$ cat src/rtl/wb_arbiter_if.sv
// rtl/wb_arbiter_if.sv - bus bundle between two Wishbone masters, the arbiter and the MIO slave bus
interface wb_arbiter_if;
  logic        m0_cyc_i, m0_stb_i, m0_we_i;
  logic [31:0] m0_adr_i, m0_dat_i, m0_dat_o;
  logic        m0_ack_o, m0_err_o;
  logic        m1_cyc_i, m1_stb_i, m1_we_i;
  logic [31:0] m1_adr_i, m1_dat_i, m1_dat_o;
  logic        m1_ack_o, m1_err_o;
  logic [31:0] s_adr_o, s_dat_o, s_dat_i;
  logic        s_we_o, s_stb_o, s_ack_i;
  logic [1:0]  grant;

  // Arbiter side: the masters see it as their slave.
  modport slave (
    input  m0_cyc_i, m0_stb_i, m0_we_i, m0_adr_i, m0_dat_i,
    output m0_dat_o, m0_ack_o, m0_err_o,
    input  m1_cyc_i, m1_stb_i, m1_we_i, m1_adr_i, m1_dat_i,
    output m1_dat_o, m1_ack_o, m1_err_o,
    output s_adr_o, s_dat_o, s_we_o, s_stb_o, grant,
    input  s_dat_i, s_ack_i
  );

  modport master (
    output m0_cyc_i, m0_stb_i, m0_we_i, m0_adr_i, m0_dat_i,
    input  m0_dat_o, m0_ack_o, m0_err_o,
    output m1_cyc_i, m1_stb_i, m1_we_i, m1_adr_i, m1_dat_i,
    input  m1_dat_o, m1_ack_o, m1_err_o,
    input  s_adr_o, s_dat_o, s_we_o, s_stb_o, grant,
    output s_dat_i, s_ack_i
  );
endinterface

$ cat src/rtl/wb_arbiter.sv
// rtl/wb_arbiter.sv - two-master Wishbone arbiter onto the MIO bus; define WB_ARB_TIMEOUT_EN for the ack timeout
module wb_arbiter #(
  parameter int unsigned TIMEOUT_CYCLES = 255
) (
  input  logic         clk,
  input  logic         rst,
  wb_arbiter_if.slave  bus
);

  typedef enum logic [1:0] {IDLE = 2'd0, GNT0 = 2'd1, GNT1 = 2'd2} state_t;

  state_t r_state;
  state_t w_next;
  logic   r_last_gnt;
  logic   w_req0, w_req1, w_stb, w_timeout;

  assign w_req0 = bus.m0_cyc_i & bus.m0_stb_i;
  assign w_req1 = bus.m1_cyc_i & bus.m1_stb_i;
  assign w_stb  = ((r_state == GNT0) & bus.m0_stb_i) | ((r_state == GNT1) & bus.m1_stb_i);

`ifdef WB_ARB_TIMEOUT_EN
  localparam logic [7:0] LP_LAST = 8'(TIMEOUT_CYCLES - 1);
  logic [7:0] r_cnt;

  // Ack in the final cycle suppresses the timeout.
  assign w_timeout = (r_cnt == LP_LAST) & w_stb & ~bus.s_ack_i;

  always_ff @(posedge clk) begin
    if (rst) begin
      r_cnt <= 8'd0;
    end else if (r_state == IDLE || bus.s_ack_i || w_next != r_state) begin
      r_cnt <= 8'd0;
    end else if (w_stb) begin
      r_cnt <= r_cnt + 8'd1;
    end
  end
`else
  // Timeout disabled: never fires for any legal TIMEOUT_CYCLES.
  assign w_timeout = (TIMEOUT_CYCLES == 0);
`endif

  always_ff @(posedge clk) begin
    if (rst) begin
      r_state    <= IDLE;
      r_last_gnt <= 1'b1;
    end else begin
      r_state <= w_next;
      if (w_next == GNT0) r_last_gnt <= 1'b0;
      else if (w_next == GNT1) r_last_gnt <= 1'b1;
    end
  end

  always_comb begin
    w_next       = r_state;
    bus.s_adr_o  = 32'd0;
    bus.s_dat_o  = 32'd0;
    bus.s_we_o   = 1'b0;
    bus.s_stb_o  = 1'b0;
    bus.m0_ack_o = 1'b0;
    bus.m0_err_o = 1'b0;
    bus.m1_ack_o = 1'b0;
    bus.m1_err_o = 1'b0;
    bus.m0_dat_o = bus.s_dat_i;
    bus.m1_dat_o = bus.s_dat_i;
    bus.grant    = 2'b00;
    case (r_state)
      IDLE: begin
        if (w_req0 && w_req1) w_next = r_last_gnt ? GNT0 : GNT1;
        else if (w_req0)      w_next = GNT0;
        else if (w_req1)      w_next = GNT1;
      end
      GNT0: begin
        bus.grant    = 2'b01;
        bus.s_adr_o  = bus.m0_adr_i;
        bus.s_dat_o  = bus.m0_dat_i;
        bus.s_we_o   = bus.m0_we_i;
        bus.s_stb_o  = bus.m0_stb_i;
        bus.m0_ack_o = bus.s_ack_i;
        bus.m0_err_o = w_timeout;
        // Hand straight to the waiting master so no idle cycle is lost.
        if (!bus.m0_cyc_i || w_timeout) w_next = w_req1 ? GNT1 : IDLE;
      end
      GNT1: begin
        bus.grant    = 2'b10;
        bus.s_adr_o  = bus.m1_adr_i;
        bus.s_dat_o  = bus.m1_dat_i;
        bus.s_we_o   = bus.m1_we_i;
        bus.s_stb_o  = bus.m1_stb_i;
        bus.m1_ack_o = bus.s_ack_i;
        bus.m1_err_o = w_timeout;
        if (!bus.m1_cyc_i || w_timeout) w_next = w_req0 ? GNT0 : IDLE;
      end
      default: w_next = IDLE;
    endcase
  end

endmodule
$ cat src/flat_wrapper.sv
// flat-port wrapper written by rule: the top's interface ports become plain ports
module wb_arbiter_flat 
#(
  parameter int unsigned TIMEOUT_CYCLES = 255
)
  (clk, rst, bus_m0_cyc_i, bus_m0_stb_i, bus_m0_we_i, bus_m0_adr_i, bus_m0_dat_i, bus_m0_dat_o, bus_m0_ack_o, bus_m0_err_o, bus_m1_cyc_i, bus_m1_stb_i, bus_m1_we_i, bus_m1_adr_i, bus_m1_dat_i, bus_m1_dat_o, bus_m1_ack_o, bus_m1_err_o, bus_s_adr_o, bus_s_dat_o, bus_s_we_o, bus_s_stb_o, bus_grant, bus_s_dat_i, bus_s_ack_i);
  wb_arbiter_if bus_i ();
  input  logic clk;
  input  logic rst;
  input wire logic [$bits(bus_i.m0_cyc_i)-1:0] bus_m0_cyc_i;
  input wire logic [$bits(bus_i.m0_stb_i)-1:0] bus_m0_stb_i;
  input wire logic [$bits(bus_i.m0_we_i)-1:0] bus_m0_we_i;
  input wire logic [$bits(bus_i.m0_adr_i)-1:0] bus_m0_adr_i;
  input wire logic [$bits(bus_i.m0_dat_i)-1:0] bus_m0_dat_i;
  output wire logic [$bits(bus_i.m0_dat_o)-1:0] bus_m0_dat_o;
  output wire logic [$bits(bus_i.m0_ack_o)-1:0] bus_m0_ack_o;
  output wire logic [$bits(bus_i.m0_err_o)-1:0] bus_m0_err_o;
  input wire logic [$bits(bus_i.m1_cyc_i)-1:0] bus_m1_cyc_i;
  input wire logic [$bits(bus_i.m1_stb_i)-1:0] bus_m1_stb_i;
  input wire logic [$bits(bus_i.m1_we_i)-1:0] bus_m1_we_i;
  input wire logic [$bits(bus_i.m1_adr_i)-1:0] bus_m1_adr_i;
  input wire logic [$bits(bus_i.m1_dat_i)-1:0] bus_m1_dat_i;
  output wire logic [$bits(bus_i.m1_dat_o)-1:0] bus_m1_dat_o;
  output wire logic [$bits(bus_i.m1_ack_o)-1:0] bus_m1_ack_o;
  output wire logic [$bits(bus_i.m1_err_o)-1:0] bus_m1_err_o;
  output wire logic [$bits(bus_i.s_adr_o)-1:0] bus_s_adr_o;
  output wire logic [$bits(bus_i.s_dat_o)-1:0] bus_s_dat_o;
  output wire logic [$bits(bus_i.s_we_o)-1:0] bus_s_we_o;
  output wire logic [$bits(bus_i.s_stb_o)-1:0] bus_s_stb_o;
  output wire logic [$bits(bus_i.grant)-1:0] bus_grant;
  input wire logic [$bits(bus_i.s_dat_i)-1:0] bus_s_dat_i;
  input wire logic [$bits(bus_i.s_ack_i)-1:0] bus_s_ack_i;
  assign bus_i.m0_cyc_i = bus_m0_cyc_i;
  assign bus_i.m0_stb_i = bus_m0_stb_i;
  assign bus_i.m0_we_i = bus_m0_we_i;
  assign bus_i.m0_adr_i = bus_m0_adr_i;
  assign bus_i.m0_dat_i = bus_m0_dat_i;
  assign bus_m0_dat_o = bus_i.m0_dat_o;
  assign bus_m0_ack_o = bus_i.m0_ack_o;
  assign bus_m0_err_o = bus_i.m0_err_o;
  assign bus_i.m1_cyc_i = bus_m1_cyc_i;
  assign bus_i.m1_stb_i = bus_m1_stb_i;
  assign bus_i.m1_we_i = bus_m1_we_i;
  assign bus_i.m1_adr_i = bus_m1_adr_i;
  assign bus_i.m1_dat_i = bus_m1_dat_i;
  assign bus_m1_dat_o = bus_i.m1_dat_o;
  assign bus_m1_ack_o = bus_i.m1_ack_o;
  assign bus_m1_err_o = bus_i.m1_err_o;
  assign bus_s_adr_o = bus_i.s_adr_o;
  assign bus_s_dat_o = bus_i.s_dat_o;
  assign bus_s_we_o = bus_i.s_we_o;
  assign bus_s_stb_o = bus_i.s_stb_o;
  assign bus_grant = bus_i.grant;
  assign bus_i.s_dat_i = bus_s_dat_i;
  assign bus_i.s_ack_i = bus_s_ack_i;
  wb_arbiter #(.TIMEOUT_CYCLES(TIMEOUT_CYCLES)) u_core (.clk(clk), .rst(rst), .bus(bus_i));
endmodule
$ cat config.mk
export PLATFORM = asap7
export DESIGN_NAME = wb_arbiter_flat
export DESIGN_NICKNAME = d
export VERILOG_FILES = /design/src/rtl/wb_arbiter_if.sv /design/src/rtl/wb_arbiter.sv /design/src/flat_wrapper.sv
export SDC_FILE = /design/constraint.sdc
export NUM_CORES = 1
export LEC_CHECK = 0
export BUFFER_PORTS_ARGS = -buffer_cell BUFx2_ASAP7_75t_R
export CAP_MARGIN = 20
export CORE_AREA = 1.2 1.2 9.5 9.7
export CORNER = WC
export DETAILED_ROUTE_END_ITERATION = 8
export DIE_AREA = 0 0 10.7 10.9
export PLACE_DENSITY = 0.93
export SYNTH_ARGS = -nofsm -noshare
export SYNTH_HDL_FRONTEND = slang
export SYNTH_SLANG_ARGS = --single-unit
$ cat constraint.sdc
# times in ps, capacitances in fF
create_clock -name clk -period 305 [get_ports clk]
set_input_delay 15.25 -clock clk [delete_from_list [all_inputs] [get_ports clk]]
set_output_delay 15.25 -clock clk [all_outputs]
set_load 5 [all_outputs]
-- Word level (Yosys, flattened, before mapping)
Cells that the tools add are included.
- flip-flop bits (word level): 3
- word-level logic and storage cells: 29
- reductions and logical operators: 3
- bitwise gates (word level): 2
- equality and inequality tests: 4
- muxes and demuxes: 18
- operators by type and width (kind ; number):
    $pmux W32 S2 ; 2
    $mux W2 ; 7
    $pmux W2 S3 ; 1
    $mux W1 ; 5
    $eq A2 B1 Y1 const B ; 2
    $eq A2 B2 Y1 const B ; 2
    $pmux W1 S2 ; 2
    $pmux W2 S2 ; 1
    $and A1 B1 Y1 ; 2
    $logic_not A2 Y1 ; 1
    $reduce_bool A2 Y1 ; 1
    $logic_and A1 B1 Y1 ; 1

-- Longest topological paths before layout
Gate-level depths: netlist of the first run.
- depth after elaboration: 8
- depth in mapped cells: 5

-- Least setup slack after synthesis of the first run
No wires, ideal clock.
- kind: reg-to-output
- from: register u_core.r_state[0]
- to: output port bus_s_dat_o[22]
- slack: 20.0 ps
- data required time: 289.8 ps
- arrival time: 269.8 ps
- cell stages (with the launch flop): 6
- cell sequence: DFFHQNx1 -> INVx2 -> AND2x4 -> BUFx6f -> BUFx6f -> AO22x2
- cells in the longest elaborated chain, start to end: 2
- RTL lines (what ; RTL line ; source):
    from (decl) ; wb_arbiter.sv:12 ; state_t r_state;
    from (signal assigned) ; wb_arbiter.sv:47 ; r_state <= w_next;
    $eq A2 B2 Y1 / $eq A2 B1 Y1 (equally long branches) ; -- ;
    $pmux W32 S2 (*) ; wb_arbiter.sv:66 ; case (r_state)
    to (decl) ; flat_wrapper.sv:27 ; output wire logic [$bits(bus_i.s_dat_o)-1:0] bus_s_dat_o;
Mark *: on every way between the ends. The rest lies on a longest branch, timed or not.

-- Final worst setup path of the first run
- from: register u_core.r_state[1]
- to: register u_core.r_last_gnt
- cells in the longest elaborated chain, start to end: 6
- RTL lines (what ; RTL line ; source):
    $mux W2 ; wb_arbiter.sv:70 ; else if (w_req1) w_next = GNT1;
    $mux W2 ; wb_arbiter.sv:69 ; else if (w_req0) w_next = GNT0;
    $mux W2 ; wb_arbiter.sv:68 ; if (w_req0 && w_req1) w_next = r_last_gnt ? GNT0 : GNT1;
    $pmux W2 S3 (*) ; wb_arbiter.sv:66 ;
    $eq A2 B1 Y1 / $eq A2 B2 Y1 (equally long branches) ; wb_arbiter.sv:48, wb_arbiter.sv:49 ;
    $mux W1 / $reduce_bool A2 Y1 (equally long branches) ; -- ;
    to (signal assigned) ; wb_arbiter.sv:45 ; r_last_gnt <= 1'b1;
    to (signal assigned) ; wb_arbiter.sv:48 ; if (w_next == GNT0) r_last_gnt <= 1'b0;
    to (signal assigned) ; wb_arbiter.sv:49 ; else if (w_next == GNT1) r_last_gnt <= 1'b1;
    to (decl) ; wb_arbiter.sv:14 ; logic r_last_gnt;
Marks and branches as above.
A chain may end at the register's enable or synchronous reset.

==> summary.md, run 1 <==
| Metric | Value |
|---|---|
| Worst skew pair latency | around 52 ps |
| Yosys top cell area share | about 34% |
| First-pass GRT wire length | 1350 µm |
| # IOs | a little over 300 |
| Critical path peak fanout | 3 |
| Async SR Flop Fraction | 0% |
| Mapped Cells | roughly 170 |
| Cell taking the most area after synthesis | AO22x1 |
| Multi-input gate area | roughly 11 µm² |
| DIE AREA | around 120 µm² |
| # fillers | about 330 |
| Iteration-0 DRC Markers | 27 |
| Max VDD drop | 0.687 mV |
| Starting Density | between 20% and 30% |
| Antenna cells | 0 |
| Fin nets | between 400 and 500 |
| Failing checks | setup timing |
| Slew headroom | between 70 and 80% |
| Setup crit end kind | flip-flop |
| Final setup violating endpoints | slightly above 70 |
| CTS max path bufs | 2 |
| Required @ worst endpoint | 338 ps |
| Setup ws final | -43.0 ps |
| CTS tree | built |
| Avg WL per Cell | around 2.6 µm |
| Wl on M2 | 280 µm |
| PwrDens | slightly above 4000 mW/mm² |
| Post-Place Worst Slack | -16.4 ps |
| GR Overflow Total | 0 |
| Final min period | between 300 and 400 ps |
| H-tree Lvls | 1 |
| Vias in the first global route | about 2500 |
| Leakage power | 594 nW |
| Final worst-path cycle share | 114% |
| Status | complete, but fails checks |
| Fmax | approximately 2900 MHz |
| Growth of design area from synthesis to finish | 87.3% |
| Worst slew pin tran | about 72 ps |
| Clock slew at reported path FFs | ~16 ps |
| Unrepaired setup endpoints after global routing | true |
| CTS buffer count | 3 |
| GRT Util Overall | approximately 9.3% |
| Crit path DAT | between 300 and 400 ps |
| Slew Limit Fails | 0 |
| Row count | 30 |
| Register area share after synthesis | around 4.8% |
| Core ar. | 66.5 µm² |
| First-pass iteration count of the detailed router | 3 |
| Type of the worst setup path | flip-flop to flip-flop |
| Largest cells by area after synthesis | AO22x1 (34%), BUFx2 (30%), AO22x2 (15%) |
| Ys flop type | DFFHQNx1 |
| Vias per cell | 6.48 |
| Register area | 0.875 µm² |
| RR Startpoint | u_core.r_state[1] |
| Yosys warnings | 1 |
| DRT Wirelength | between 900 and 1000 µm |
| Pin count of the biggest net entering global routing | 40 |
| Cell variety after synth | 18 |
| CTS root buf | BUFx2 |
| Hold_sp | rst |
| Detail Placement HPWL | between 700 and 800 µm |
| RD Place Congestion | between 0.5 and 0.6 |
| Remaining DRCs | 0 |
| Total number of vias | ~2500 |
| Share of post-route cells with drive strength above 1 | between 80 and 90% |
| Post-Syn Area | 18.1 µm² |
| CP Launch Type | flip-flop |
| Clk sink count | 3 |
| Worst Hold Slack | about 12 ps |
| Die Y | approximately 11 µm |
| Chip width | approximately 11 µm |
| Synthesis-stage register bit count | 3 |
| Antenna Nets Post-Route | 0 |
| Crit path from | u_core.r_state[1] |
| WL M4 | roughly 150 µm |
| Max-cap check violation count | 0 |
| Number of port buffers | 206 |
| M3 WL | approximately 370 µm |
| Worst Hold Class | input pin to flip-flop |
| Most frequent cells after synthesis | BUFx2 (74), AO22x1 (47), AO22x2 (19), INVx1 (5), BUFx6f (4) |
| Final hold viol count | 0 |
| Count leader, synth | BUFx2 |
| Syn Area/Cell | about 0.11 µm² |
| Post-CTS Hold Fix Bufs | 0 |
| Setup Skew | between 2 and 2.5 ps |
[routing by layer]
layer	part of all wire [%]	global-route usage [%]
M4	15	5.32
M2	29	16.2
M5	15	8.27
M3	39	15.3
M6	2.2	2.15
M7	0	0
[state kept, by name (all words and copies together), names as in the netlist]
register	flops
u_core.r_last_gnt	1
u_core.r_state	2
[through the flow]
stage | instance area [µm²] | TNS (ps) | total power, mW | util (%) | cells
6_report | 33.8 | -2479 | 0.138 | 50.9 | 378
5_1_grt | 33.8 | -3204 | 0.143 | 50.9 | 378
4_1_cts | 32.6 | -2125 | 0.133 | 49.0 | 375
3_5_place_dp | 29.2 | -858 | 0.103 | 43.9 | 364
3_3_place_gp | 29.2 | -467 | 0.102 | 43.9 | 364
2_1_floorplan | 18.1 | 0 | 0.0932 | - | 173
[where the power goes]
| part | internal (mW) | switching [mW] | leakage (nW) |
|---|---|---|---|
| clock | 0.0102 | 0.00533 | 3.77 |
| sequential | 0.0102 | 0.000870 | 8.75 |
| combinational | 0.0584 | 0.0524 | 582 |
| total | 0.0787 | 0.0586 | 594 |
[cell type report]
type                       count  area share, %
clock buffer                   4          0.862
sequential                     3           2.59
inverter                       7           1.03
tie                            2          0.259
tap                           60           5.17
timing repair buffer         217           56.3
multi-input combinational     85           33.8
[cell usage in the layout, fill, tap and decap left out]
cell type / synthesis / final
NAND2x1: 2 / 2
AO22x1: 47 / 37
AND2x6: 0 / 4
TIELOx1: 1 / 2
BUFx6f: 4 / 31
AND2x2: 3 / 3
AO22x2: 19 / 29
AO32x1: 1 / 1
BUFx12f: 0 / 2
INVx3: 0 / 1
INVx1: 5 / 5
OA31x2: 1 / 1
BUFx2: 74 / 148
BUFx3: 0 / 40
AND3x1: 3 / 3
DFFHQNx1: 3 / 3
OAI21x1: 1 / 1
OA211x2: 1 / 1
INVx2: 2 / 1
OA21x2: 1 / 1
AND2x4: 2 / 2
[cells by family after synthesis]
family / synth area share (%)
buffers and inverters: 36.2
other: 0.242
flip-flops: 4.84
AO/OA/AOI/OAI: 53.2
AND/OR/NAND/NOR: 5.49
[critical path: stages (launching register included)]
cell and delay, ps:
DFFHQNx1 93, BUFx2 42, BUFx2 30, BUFx2 30
AND2x2 30, AO32x1 46, OAI21x1 23, OA21x2 35
[final timing paths]
| kind | end | slack, ps | depth (start not counted) |
|---|---|---|---|
| hold reg to reg | u_core.r_last_gnt | 123 | 2 |
| setup reg to reg | u_core.r_last_gnt | -43 | 7 |
| hold / removal | u_core.r_state[1] | 12 | 3 |
| setup / recovery | u_core.r_last_gnt | -43 | 7 |
[repair_timing]
| item | CTS | global route |
|---|---|---|
| pin swaps | 1 | 3 |
| resized for setup | 109 | 39 |
| setup endpoints to repair | 68 | 70 |
| gates cloned | 3 | 2 |
| setup buffers | 4 | 1 |
| hold endpoints to repair | 0 | 0 |
No activity file was read; power rests on OpenSTA's default activity.
==> inputs of run 2 (changes only) <==
--- a/config.mk
+++ b/config.mk
@@ -5,13 +5,14 @@
 export SDC_FILE = /design/constraint.sdc
 export NUM_CORES = 1
 export LEC_CHECK = 0
+export ABC_AREA = 1
 export BUFFER_PORTS_ARGS = -buffer_cell BUFx2_ASAP7_75t_R
 export CAP_MARGIN = 20
-export CORE_AREA = 1.2 1.2 9.5 9.7
+export CORE_AREA = 1.2 1.2 9.7 9.9
 export CORNER = WC
 export DETAILED_ROUTE_END_ITERATION = 8
-export DIE_AREA = 0 0 10.7 10.9
-export PLACE_DENSITY = 0.93
+export DIE_AREA = 0 0 10.9 11.1
+export PLACE_DENSITY = 0.92
 export SYNTH_ARGS = -nofsm -noshare
 export SYNTH_HDL_FRONTEND = slang
 export SYNTH_SLANG_ARGS = --single-unit
==> run 2 against run 1 <==
Against the previous run:
- the run still ends with setup timing unresolved
- total power up 26%
- combinational power grew 32%
- non-clock buffer count increased by 1
- sequential cell count unchanged
==> summary.md, run 2 <==
| Metric | Value |
|---|---|
| Avg WL per Cell | between 2 and 2.5 µm |
| Type of the worst setup path | flip-flop to primary output |
| Async SR Flop Fraction | 0% |
| CTS tree | built |
| Share of post-route cells with drive strength above 1 | between 80% and 90% |
| H-tree Lvls | 1 |
| Starting Density | ~28% |
| Setup Skew | 1.86 ps |
| Post-Syn Area | between 15 and 20 µm² |
| Row count | 31 |
| Max-cap check violation count | 0 |
| Slew headroom | between 70% and 80% |
| Cell variety after synth | 21 |
| CP Launch Type | flip-flop |
| Setup ws final | -54.6 ps |
| Setup crit end kind | primary output |
| DIE AREA | roughly 120 µm² |
| Iteration-0 DRC Markers | 58 |
| Synthesis-stage register bit count | 3 |
| Pin count of the biggest net entering global routing | 38 |
| DRT Wirelength | about 930 µm |
| Clk sink count | 3 |
| Syn Area/Cell | between 0.1 and 0.15 µm² |
| Largest reg by FF count | u_core.r_state |
| Yosys warnings | 1 |
| Final worst-path cycle share | 118% |
| Antenna cells | 0 |
| Die Y | 11.1 µm |
| Vias in the first global route | 2425 |
| Yosys top cell area share | 26.7% |
| Fin nets | 493 |
| Core ar. | a little over 70 µm² |
| Reg-to-reg slack, setup | -27 ps |
| Hold Path Depth | 3 |
| Most common cell after layout, fill and taps aside | BUFx2 |
| Total number of vias | approximately 2500 |
| Worst Hold Class | input pin to flip-flop |
| Tot Pwr | between 0.15 and 0.2 mW |
| Reg2Reg Depth | 7 |
| Max VDD drop | between 0.8 and 0.9 mV |
| Largest cells by area after synthesis | BUFx2 (27%), AO22x1 (25%), AO22x2 (22%) |
| Placed Area | roughly 31 µm² |
| Leakage power | 561 nW |
| Failing checks | setup timing |
| Status | complete, but fails checks |
| RD Place Congestion | ~0.56 |
| GRT Util Overall | between 8 and 9% |
| Slew Limit Fails | 0 |
| Hold Path End | u_core.r_state[0] |
| CTS root buf | BUFx2 |
| GRT busiest layer | M2 |
| First-pass GRT wire length | approximately 1300 µm |
| Setup TNS | -3118 ps |
| RR Startpoint | u_core.r_state[0] |
| GR Util M2 | between 15 and 20% |
| Number of flip-flops in the largest register | 2 |
| Worst skew pair latency | 50 ps |
| Most frequent cells after synthesis | BUFx2 (72), AO22x1 (37), AO22x2 (29), BUFx6f (6), NAND2x1 (5) |
| Final setup violating endpoints | 71 |
| Worst Hold Slack | between 10 and 15 ps |
| Number of port buffers | 206 |
| Clock slew at reported path FFs | roughly 15 ps |
| PwrDens | 5170 mW/mm² |
| First-pass iteration count of the detailed router | 3 |
| Ys flop type | DFFHQNx1 |
| Antenna Nets Post-Route | 0 |
| Mapped Cells | 181 |
| Chip width | between 10 and 15 µm |
| Worst slew pin tran | approximately 89 ps |
| CTS max path bufs | 2 |
| Critical path peak fanout | 28 |
| Final min period | 360 ps |
| Commonest non-fill, non-tap cells in the layout | BUFx2 (165), AO22x2 (33), AO22x1 (33) |
| M4 GRT Util | 4.05% |
| Register area share after synthesis | under 10% |
| CTS buffer count | 3 |
| # IOs | 305 |
| M3 usage in global routing | 13.6% |
| Post-route cell area | about 34 µm² |
| Remaining DRCs | 0 |
| Vias per cell | 6.42 |
| Count leader, synth | BUFx2 |
| Required @ worst endpoint | 290 ps |
| Crit path DAT | between 300 and 400 ps |
| Largest regs | u_core.r_state (2), u_core.r_last_gnt (1) |
| Final hold viol count | 0 |
| Detail Placement HPWL | approximately 790 µm |
| Fmax | 2780 MHz |
| GR Overflow Total | 0 |
| R2R Path End | u_core.r_last_gnt |
| Hold_sp | rst |
| Cell taking the most area after synthesis | BUFx2 |
| Unrepaired setup endpoints after global routing | true |
| Growth of design area from synthesis to finish | 71.9% |
## run 2: changes by cell type after synthesis, sizes merged
cell   delta
AND2      -4
AND3      -1
AO32      -1
AOI21     +3
BUF       +1
INV       -1
NAND2     +3
NAND3     +2
NOR2      +6
NOR3      +2
OA211     -1
OA31      -1
OAI21     +1
## run 2: worst max-delay path, stage by stage (launching register included)
cell and delay (ps):
DFFHQNx1 107, INVx4 24, NOR2x2 25, BUFx6f 41
AO22x2 47, BUFx2 42
## run 2: worst max path at each step
stage	to	slack (ps)	start
after global routing	bus_s_adr_o[1]	-64	u_core.r_state[1]
after CTS	bus_s_adr_o[24]	-54	u_core.r_state[1]
after detailed placement	u_core.r_last_gnt	-22	u_core.r_state[0]
final	bus_s_dat_o[21]	-55	u_core.r_state[0]
after floorplan	bus_s_dat_o[10]	-2	u_core.r_state[1]
after global placement	u_core.r_last_gnt	-13	u_core.r_state[0]
## run 2: logic make-up (layout without fill, tap and decap cells)
| logic type | Yosys count | count (layout) | share of synthesized area [%] |
|---|---|---|---|
| buffers and inverters | 87 | 228 | 35.1 |
| other | 1 | 2 | 0.223 |
| DFF | 3 | 3 | 4.46 |
| and+or+nand+nor | 18 | 18 | 10.4 |
| AOI/OAI and AO/OA | 72 | 72 | 49.8 |
## run 2: report_power, final
part / switching (mW) / leakage (nW) / internal [mW]
Combinational: 0.0752 / 548 / 0.0710
Clock: 0.00486 / 3.77 / 0.0102
Sequential: 0.00162 / 8.72 / 0.0111
## run 2: cell type report
type	instances	area [µm²]
tie	2	0.0875
fill	323	36.8
timing repair buffer	218	18.5
sequential	3	0.875
multi-input combinational	90	11.9
inverter	6	0.335
tap	62	1.81
clock buffer	4	0.292
## run 2: per-layer routing
metal / share of wire (%) / wire length, µm
M2: 32 / 297
M3: 38 / 354
M4: 12 / 114
M5: 15 / 136
M6: 2.7 / 25
M7: 0 / 0
## run 2: per-stage QoR
| stage | utilization [%] | instances | worst slack [ps] |
|---|---|---|---|
| floorplan | - | 182 | -2.00 |
| CTS | 46.2 | 385 | -53.9 |
| global route | 47.8 | 385 | -64.4 |
| global placement | 43.8 | 378 | -12.9 |
| detailed placement | 43.8 | 378 | -22.3 |
| finish | 47.8 | 385 | -54.6 |
## run 2: repair_timing
| action | 4_1_cts | 5_1_grt |
|---|---|---|
| gates resized for setup | 55 | 49 |
| hold buffers | 1 | 0 |
| pin swaps | 1 | 0 |
| setup endpoints to repair | 71 | 72 |
| setup buffers | 2 | 0 |
| endpoints found under the hold margin | 1 | 0 |
==> inputs of run 3 (changes only) <==
--- a/config.mk
+++ b/config.mk
@@ -16,3 +16,4 @@
 export SYNTH_ARGS = -nofsm -noshare
 export SYNTH_HDL_FRONTEND = slang
 export SYNTH_SLANG_ARGS = --single-unit
+export TNS_END_PERCENT = 50
==> run 3 against run 2 <==
Against the previous run:
- the flow still finishes with violations (setup timing)
- setup slack gained 3.0 ps
- sequential share of layout area decreased by 0.085 points
- first-iteration DRC count decreased by 40%
- sequential cell count stayed put
- total power increased by 4.4%
- global-route usage up 0.69 points
- cell count grew 0.78%
- die area unchanged
==> summary.md, run 3 (synthesis results as in run 2) <==
| Metric | Value |
|---|---|
| Crit-path cells | BUFx3, INVx4, NOR2x2, BUFx12f, AO22x1, BUFx3 |
| Failing checks | setup timing |
| Chip width | 10.9 µm |
| Slew Limit Fails | 0 |
| Avg WL per Cell | around 2.5 µm |
| Total number of vias | around 2500 |
| Growth of design area from synthesis to finish | 77.7% |
| CTS tree | built |
| Antenna Nets Post-Route | 0 |
| Crit path DAT | roughly 340 ps |
| Type of the worst setup path | flip-flop to primary output |
| M3 WL | roughly 380 µm |
| Top Family by Delay on Critical Path | buffers and inverters |
| CP Launch Type | flip-flop |
| Pin count of the biggest net entering global routing | between 40 and 50 |
| Critical path peak fanout | 42 |
| H-tree Lvls | 1 |
| Slew headroom | between 70% and 80% |
| Clk sink count | 3 |
| Final setup violating endpoints | between 70 and 80 |
| Required @ worst endpoint | a little under 300 ps |
| Buf/Inv on CP | 4 |
| Starting Density | between 20% and 30% |
| Max-cap check violation count | 0 |
| RD Place Congestion | 0.564 |
| Final worst-path cycle share | 117% |
| Antenna cells | 0 |
| PwrDens | 5220 mW/mm² |
| Status | complete, but fails checks |
| Final min period | 357 ps |
| Leakage power | a little over 600 nW |
| Worst slew pin tran | between 60 and 70 ps |
| Post-Place Worst Slack | -10.1 ps |
| Row count | 31 |
| Worst skew pair latency | around 51 ps |
| Vias in the first global route | 2474 |
| Highest routed metal layer | M6 |
| Setup crit end kind | primary output |
| DRT Wirelength | about 1000 µm |
| WL M4 | roughly 130 µm |
| GRT Util Overall | under 10% |
| Core ar. | between 70 and 80 µm² |
| Crit path top cell by count | BUFx3 |
| Largest reg by FF count | u_core.r_state |
| Post-layout util | 49.5% |
| Largest regs | u_core.r_state (2), u_core.r_last_gnt (1) |
| DIE AREA | 121 µm² |
| Setup ws final | -51.6 ps |
| CTS root buf | BUFx2 |
| # fillers | between 300 and 400 |
| Vias per cell | 6.43 |
| Die Y | 11.1 µm |
| Commonest non-fill, non-tap cells in the layout | BUFx2 (146), BUFx3 (43), AO22x1 (37) |
| Remaining DRCs | 0 |
| Slowest CP cell | DFFHQNx1 |
| Filler-free cell count of the finished design | 388 |
| CTS max path bufs | 2 |
| Fmax | between 2000 and 3000 MHz |
| Final hold viol count | 0 |
| Iteration-0 DRC Markers | 35 |
| # IOs | roughly 300 |
| CTS buffer count | 3 |
| First-pass iteration count of the detailed router | 2 |
| Max stage delay on crit path | just over 80 ps |
| Clock slew at reported path FFs | about 15 ps |
| Max VDD drop | around 0.79 mV |
| Worst Hold Class | input pin to flip-flop |
| Number of flip-flops in the largest register | 2 |
| Setup Skew | between 1.5 and 2 ps |
| Wl on M2 | between 200 and 300 µm |
| Unrepaired setup endpoints after global routing | true |
| Fin nets | between 400 and 500 |
| Tot Pwr | about 0.18 mW |
| Placed Instances | around 380 |
| Post-route cell area | roughly 35 µm² |
| GR Overflow Total | 0 |
| Detail Placement HPWL | slightly below 800 µm |
| Share of post-route cells with drive strength above 1 | 80.7% |
| Number of port buffers | between 200 and 250 |
| First-pass GRT wire length | 1390 µm |
| Most common cell after layout, fill and taps aside | BUFx2 |
| Placed Area | approximately 31 µm² |
[run 3: power breakdown]
group	leakage, nW	internal [mW]	switching, mW	total, mW
Clock	3.77	0.0102	0.00510	0.0153
Sequential	8.72	0.0111	0.00115	0.0123
Combinational	594	0.0769	0.0772	0.155
[run 3: worst paths after layout]
check	start	end	slack (ps)	cells past startpoint
setup / recovery	u_core.r_state[0]	bus_s_adr_o[16]	-52	6
hold / removal	rst	u_core.r_state[0]	10	3
setup reg to reg	u_core.r_state[0]	u_core.r_last_gnt	-7	9
hold reg to reg	u_core.r_last_gnt	u_core.r_last_gnt	131	3
[run 3: worst min-delay path: stages]
cell and delay (ps):
BUFx2 19, BUFx2 26, AOI21x1 17
[run 3: what timing repair did]
| item | 4_1_cts | 5_1_grt |
|---|---|---|
| gates cloned | 1 | 0 |
| hold buffers | 1 | 0 |
| setup endpoints to repair | 70 | 72 |
| pin swaps | 2 | 5 |
| setup buffers | 5 | 1 |
| resized for setup | 137 | 6 |
| hold endpoints to repair | 1 | 0 |
[run 3: final cells by class]
| cell class | count | area (µm²) | area share [%] |
|---|---|---|---|
| inverter | 6 | 0.350 | 1.00 |
| timing repair buffer | 221 | 19.6 | 56.2 |
| tie | 2 | 0.0875 | 0.251 |
| clock buffer | 4 | 0.292 | 0.836 |
| tap | 62 | 1.81 | 5.18 |
| multi-input combinational | 90 | 11.9 | 34.0 |
| sequential | 3 | 0.875 | 2.51 |
[run 3: stage by stage]
stage	hold WS, ps	TNS, ps
after floorplan	13.3	-40.0
after global placement	30.6	-4.83
after detailed placement	30.6	-140
after CTS	8.31	-2294
after global routing	8.42	-3367
final	10.2	-2770
[run 3: routing by layer]
metal,vias to the layer above,GRT usage (%)
M1,886,-
M2,1124,15.6
M3,255,15.6
M4,183,5.39
M5,48,7.38
M6,0,2.53
M7,-,0
